**src/rtl/bus_rr_matrix.sv**
```systemverilog
// rtl/bus_rr_matrix.sv - multi-master multi-slave bus with round-robin arbiter and decoder
//
// Ports:
//   clk, reset           rising-edge clock, synchronous active-high reset
//   m_req, m_wr          per-master request and write enable
//   m_addr, m_dout       packed per-master address and write data
//   m_grant              registered one-hot-or-zero grant
//   m_din, m_err         read data and decode error for the previous cycle's access
//   s_sel, s_addr, s_wr  slave select, address and write strobe (combinational from grant)
//   s_din                write data to slaves
//   s_dout               packed per-slave read data
module bus_rr_matrix #(
   parameter int N_MASTERS = 2,
   parameter int N_SLAVES  = 2,
   parameter int ADDR_W    = 16,
   parameter int DATA_W    = 64,
   parameter int REGION_W  = 8,
   parameter int MAX_HOLD  = 16
) (
   input  logic                          clk,
   input  logic                          reset,
   input  logic [N_MASTERS-1:0]          m_req,
   input  logic [N_MASTERS-1:0]          m_wr,
   input  logic [N_MASTERS*ADDR_W-1:0]   m_addr,
   input  logic [N_MASTERS*DATA_W-1:0]   m_dout,
   output logic [N_MASTERS-1:0]          m_grant,
   output logic [DATA_W-1:0]             m_din,
   output logic                          m_err,
   output logic [N_SLAVES-1:0]           s_sel,
   output logic [ADDR_W-1:0]             s_addr,
   output logic                          s_wr,
   output logic [DATA_W-1:0]             s_din,
   input  logic [N_SLAVES*DATA_W-1:0]    s_dout
);

   localparam int MW = (N_MASTERS > 1) ? $clog2(N_MASTERS) : 1;
   localparam int HW = $clog2(MAX_HOLD);

   typedef enum logic {IDLE, OWNED} state_t;

   state_t                state_q, state_d;
   logic [MW-1:0]         owner_q, owner_d;
   logic [MW-1:0]         ptr_q, ptr_d;
   logic [HW-1:0]         hold_q, hold_d;
   logic [N_MASTERS-1:0]  grant_q, grant_d;
   logic [N_SLAVES-1:0]   sel_q;
   logic                  err_q;

   logic [N_MASTERS-1:0]  owner_oh;
   logic                  others_req;
   logic [MW-1:0]         next_ptr;
   logic [MW:0]           pick_idle;
   logic [MW:0]           pick_rel;
   logic [ADDR_W-1:0]     idx;
   logic                  unmapped;

   // Returns {found, index} of the first requester at or after start, wrapping.
   // Iterating from the far end makes the closest requester the last write.
   function automatic logic [MW:0] pick(input logic [N_MASTERS-1:0] req,
                                        input logic [MW-1:0] start);
      logic [MW:0] r;
      int          c;
      r = '0;
      for (int i = N_MASTERS - 1; i >= 0; i--) begin
         c = (int'(start) + i) % N_MASTERS;
         if (req[c]) r = {1'b1, MW'(c)};
      end
      return r;
   endfunction

   assign owner_oh   = N_MASTERS'(1) << owner_q;
   assign others_req = |(m_req & ~owner_oh);
   assign next_ptr   = MW'((int'(owner_q) + 1) % N_MASTERS);
   assign pick_idle  = pick(m_req, ptr_q);
   assign pick_rel   = pick(m_req, next_ptr);

   always_comb begin
      state_d = state_q;
      owner_d = owner_q;
      ptr_d   = ptr_q;
      hold_d  = hold_q;
      grant_d = grant_q;
      case (state_q)
         IDLE: begin
            if (pick_idle[MW]) begin
               state_d = OWNED;
               owner_d = pick_idle[MW-1:0];
               grant_d = N_MASTERS'(1) << pick_idle[MW-1:0];
               hold_d  = '0;
            end
         end
         OWNED: begin
            // A voluntary drop and a timeout in the same cycle are one release.
            if (!m_req[owner_q] || (hold_q == HW'(MAX_HOLD - 1) && others_req)) begin
               ptr_d  = next_ptr;
               hold_d = '0;
               // Forced release: others are requesting, so the search from
               // owner+1 reaches them before wrapping back to the owner.
               if (pick_rel[MW]) begin
                  owner_d = pick_rel[MW-1:0];
                  grant_d = N_MASTERS'(1) << pick_rel[MW-1:0];
               end else begin
                  state_d = IDLE;
                  grant_d = '0;
               end
            end else begin
               hold_d = others_req ? hold_q + HW'(1) : '0;
            end
         end
         default: begin
            state_d = IDLE;
            grant_d = '0;
         end
      endcase
   end

   always_ff @(posedge clk) begin
      if (reset) begin
         state_q <= IDLE;
         owner_q <= '0;
         ptr_q   <= '0;
         hold_q  <= '0;
         grant_q <= '0;
         sel_q   <= '0;
         err_q   <= 1'b0;
      end else begin
         state_q <= state_d;
         owner_q <= owner_d;
         ptr_q   <= ptr_d;
         hold_q  <= hold_d;
         grant_q <= grant_d;
         sel_q   <= s_sel;
         err_q   <= unmapped;
      end
   end

   assign m_grant = grant_q;

   // Granted master's request fields, zero when nothing is granted.
   always_comb begin
      s_addr = '0;
      s_wr   = 1'b0;
      s_din  = '0;
      for (int k = 0; k < N_MASTERS; k++) begin
         if (grant_q[k]) begin
            s_addr = m_addr[k*ADDR_W +: ADDR_W];
            s_wr   = m_wr[k];
            s_din  = m_dout[k*DATA_W +: DATA_W];
         end
      end
   end

   // Full-width index, so any address beyond the last region is unmapped.
   assign idx = s_addr >> REGION_W;

   always_comb begin
      s_sel = '0;
      for (int j = 0; j < N_SLAVES; j++) begin
         s_sel[j] = (|grant_q) && (idx == ADDR_W'(j));
      end
   end

   assign unmapped = (|grant_q) && !(|s_sel);

   // Slaves answer in the cycle after their select, so the mux uses the
   // captured select rather than the live one.
   always_comb begin
      m_din = '0;
      for (int j = 0; j < N_SLAVES; j++) begin
         if (sel_q[j]) m_din = s_dout[j*DATA_W +: DATA_W];
      end
   end

   assign m_err = err_q;

endmodule

```
**config.mk**
```make
export PLATFORM = ihp-sg13g2
export DESIGN_NAME = bus_rr_matrix
export DESIGN_NICKNAME = d
export VERILOG_FILES = /design/src/rtl/bus_rr_matrix.sv
export SDC_FILE = /design/constraint.sdc
export NUM_CORES = 1
export LEC_CHECK = 0
export BUFFER_PORTS_ARGS = -buffer_cell sg13g2_buf_2
export CORE_AREA = 18 18 136 139
export CTS_BUF_LIST = sg13g2_buf_2 sg13g2_buf_4 sg13g2_buf_8
export CTS_CLUSTER_DIAMETER = 80
export CTS_CLUSTER_SIZE = 5
export DETAILED_ROUTE_END_ITERATION = 12
export DIE_AREA = 0 0 154 157
export PLACE_DENSITY_LB_ADDON = 0.05
export SLEW_MARGIN = 20
export SYNTH_ARGS = -nofsm -noshare
export SYNTH_HDL_FRONTEND = slang
export SYNTH_SLANG_ARGS = --single-unit
```
**constraint.sdc**
```tcl
create_clock -name clk -period 1.7 [get_ports clk]
set_clock_uncertainty 0.2 [all_clocks]
set_input_delay 0 -clock clk [delete_from_list [all_inputs] [get_ports clk]]
set_output_delay 0 -clock clk [all_outputs]
set_load 0.01 [all_outputs]
```
==> impl_results.md <==
* Max-cap violations at 0
* Yosys Warn Count at 1
* Drt pass-1 iters at 4
* Final hold violations at 0
* Worst Path Required at 1.50 ns
* Area Growth Syn to Fin at 110%
* Initial Util at 28.9%
* R2r setup slk at 0.19 ns
* Most frequent cells in the layout: buf_2, inv_1, a22oi_1
* F_max at 645 MHz
* Syn_area_per_cell at 9.72 um2
* Cell Area, Placed at 0.00818 mm2
* Post-synth area from yosys stat at 0.00397 mm2
* GR Util All Layers at 14.6%
* Post-CTS Setup Bufs at 0
* H-tree Lvls at 1
* Crit path launch type: register
* Crit path arrival time at 1.35 ns
* Placed cells at 882
* #FFs+latches synth at 12
* Port Buffers at 443
* Initial antenna violation count at 0
* N_taps at 0
* Reg-to-reg endpoint: ptr_q$_SDFFE_PP0P_
* Num CTS Buffers at 3
* Via/cell ratio at 5.28
* Post-route antenna net violation count at 0
* Status: complete, no violations
* DR top layer: Metal4
* Critical path endpoint category: output port
* Leak at 0.393 uW
* Final Cell Area at 0.00835 mm2
* Largest net degree at the start of global routing at 9
* Hold Crit Depth at 4
* Core Rows at 31
* DRT iter0 DRCs at 306
* Crit path max fanout at 8
* Layout Cells excl Fill at 892
* Global placement routability congestion at 0.733
* Synthesized instance count at 409
* I/O pin count at 444
* Commonest non-fill, non-tap cell in the layout: buf_2
* Fin worst setup slack at 0.151 ns
* DIE AREA at 0.0242 mm2
* WL final at 27600 um
* Slew headroom at 89.4%
* Worst hold start: m_dout[47]
* Fin crit period at 1.55 ns
* GRT overflow at 0
* Setup violators final at 0
* Pins Over Slew Limit at 0
* Post-synth cell types at 27
* Routed wl Metal4 at 1260 um
* Clock transition at path regs at 0.04 ns
* Vias in the first global route at 4488
* First-pass GRT wire length at 37900 um
* CP Class: register to output port
* RSZ-0062 raised after global routing: false
* Slew @ Worst Pin at 0.267 ns
* Detailed-route DRC error count at 0
* Dpl ws at 0.200 ns
* Post-DP HPWL at 25600 um
* Core Region at 0.0138 mm2
* ANT cells at 0
* Worst R2R Path Depth at 5
* DIE HEIGHT at 157 um
* Via count at 4714
* Clock buffer depth at 2
* Clock latency on the worst-skew pair at 0.17 ns
* Wl on Metal2 at 14100 um
* Crit share post-route at 91.1%
* Beginning of the worst register-to-register path: hold_q[0]$_SDFFE_PP0P_
* Post-DR wirelength/cell at 31.0 um
* Chip width at 154 um
* Synthesized cell area at 0.00398 mm2
* Worst hold endpoint: s_din[47]
* Seq/Total Area, Yosys at 14.8%
* CTS tree: built
* Nets at 1188
* CTS Sinks at 12
* Min Hold Slack at 0.00731 ns
* Pwr/cell area at 177 mW/mm2
* Clock root buffer: buf_4
* DR WL Metal3 at 12300 um
* Share of cells above drive strength 1 at 51.5%
* VDD IR-drop max at 2.93 mV
* Max-fanout violation count at 0
* Hold Crit Class: input pin to output port
* Setup TNS at 0 ns
-- worst max path at each step --
stage | slack [ns] | startpoint | endpoint | depth (start not counted)
2_1_floorplan | 0.52 | m_grant[0]$_SDFFE_PP0P_ | sel_q[0]$_SDFF_PP0_ | 4
3_3_place_gp | 0.27 | sel_q[1]$_SDFF_PP0_ | m_din[19] | 8
3_5_place_dp | 0.20 | sel_q[1]$_SDFF_PP0_ | m_din[14] | 8
4_1_cts | 0.001 | sel_q[1]$_SDFF_PP0_ | m_din[14] | 8
5_1_grt | 0.02 | m_grant[1]$_SDFFE_PP0P_ | s_sel[0] | 6
6_report | 0.15 | m_grant[1]$_SDFFE_PP0P_ | s_sel[0] | 6
-- stage by stage --
stage / utilization, % / power [uW]
finish: 60.6 / 1480
global route: 60.6 / 1570
CTS: 60.5 / 1470
detailed placement: 59.4 / 1330
global placement: 59.4 / 1320
floorplan: - / 787
-- cell type report --
cell class / instances / area, um2
tie cells: 12 / 87.1
repair buffers: 506 / 4560
inverters: 143 / 778
fillers: 843 / 5430
multi-input cells: 216 / 2290
flip-flops and latches: 12 / 588
clock buffers: 3 / 43.5
-- kinds of logic (layout without fill, tap and decap cells) --
family                 after synthesis  in the layout  share of synthesized area, %
flip-flops                          12             12                          14.8
XOR/XNOR                             3              3                          1.10
AO/OA/AOI/OAI                      158            158                          43.3
multiplexers                         1              1                         0.457
AND/OR/NAND/NOR                     54             54                          12.8
buffers and inverters              180            652                          27.4
other                                1             12                         0.183
-- layer usage --
metal | GRT usage (%) | vias up
Metal4 | 0.505 | 0
Metal2 | 36.9 | 2190
Metal3 | 22.8 | 172
Metal5 | 0 | -
Metal1 | - | 2352
-- what timing repair did --
item / 4_1_cts / 5_1_grt
setup endpoints to repair: 0 / 17
hold buffers: 7 / 0
hold endpoints to repair: 12 / 0
resized for setup: 0 / 6
-- power breakdown --
part / switching [uW] / internal (uW) / total [uW]
registers: 9.54 / 400 / 410
logic: 469 / 471 / 940
clock network: 60.7 / 65.0 / 126
-- critical path, stage by stage (launching register included) --
cell	delay, ns
dfrbpq_1	0.24
buf_2	0.13
a22oi_1	0.12
dlygate4sd3_1	0.43
o21ai_1	0.09
nor2_1	0.07
buf_2	0.10
-- cell usage after synthesis --
| cell | instances | area, um2 |
|---|---|---|
| buf_1 | 30 | 218 |
| xor2_1 | 3 | 43.5 |
| nor2_1 | 10 | 72.6 |
| and2_1 | 1 | 9.07 |
| and4_1 | 1 | 14.5 |
| nor2b_1 | 4 | 36.3 |
| a221oi_1 | 4 | 58.1 |
| dfrbpq_1 | 12 | 588 |
| nand4_1 | 5 | 54.4 |
| nand3_1 | 6 | 54.4 |
| nand2_1 | 13 | 94.3 |
| or3_1 | 1 | 12.7 |
| nand3b_1 | 5 | 63.5 |
| inv_1 | 143 | 778 |
| buf_2 | 5 | 45.4 |
| a21o_1 | 4 | 50.8 |
| or4_1 | 1 | 14.5 |
| a22oi_1 | 140 | 1520 |
| o21ai_1 | 9 | 81.6 |
| tiehi | 1 | 7.26 |
| nand2b_1 | 3 | 27.2 |
| nor2b_2 | 1 | 12.7 |
| mux2_1 | 1 | 18.1 |
| nor3_2 | 2 | 32.7 |
| buf_8 | 2 | 47.2 |
| a21oi_1 | 1 | 9.07 |
| nor3_1 | 1 | 9.07 |
-- sequential cells by signal (all words and copies together) (netlist names) --
| signal | flops |
|---|---|
| state_q | 1 |
| ptr_q | 1 |
| m_err | 1 |
| hold_q | 4 |
| owner_q | 1 |
| m_grant | 2 |
| sel_q | 2 |
Power figures use the tool's default switching activity.
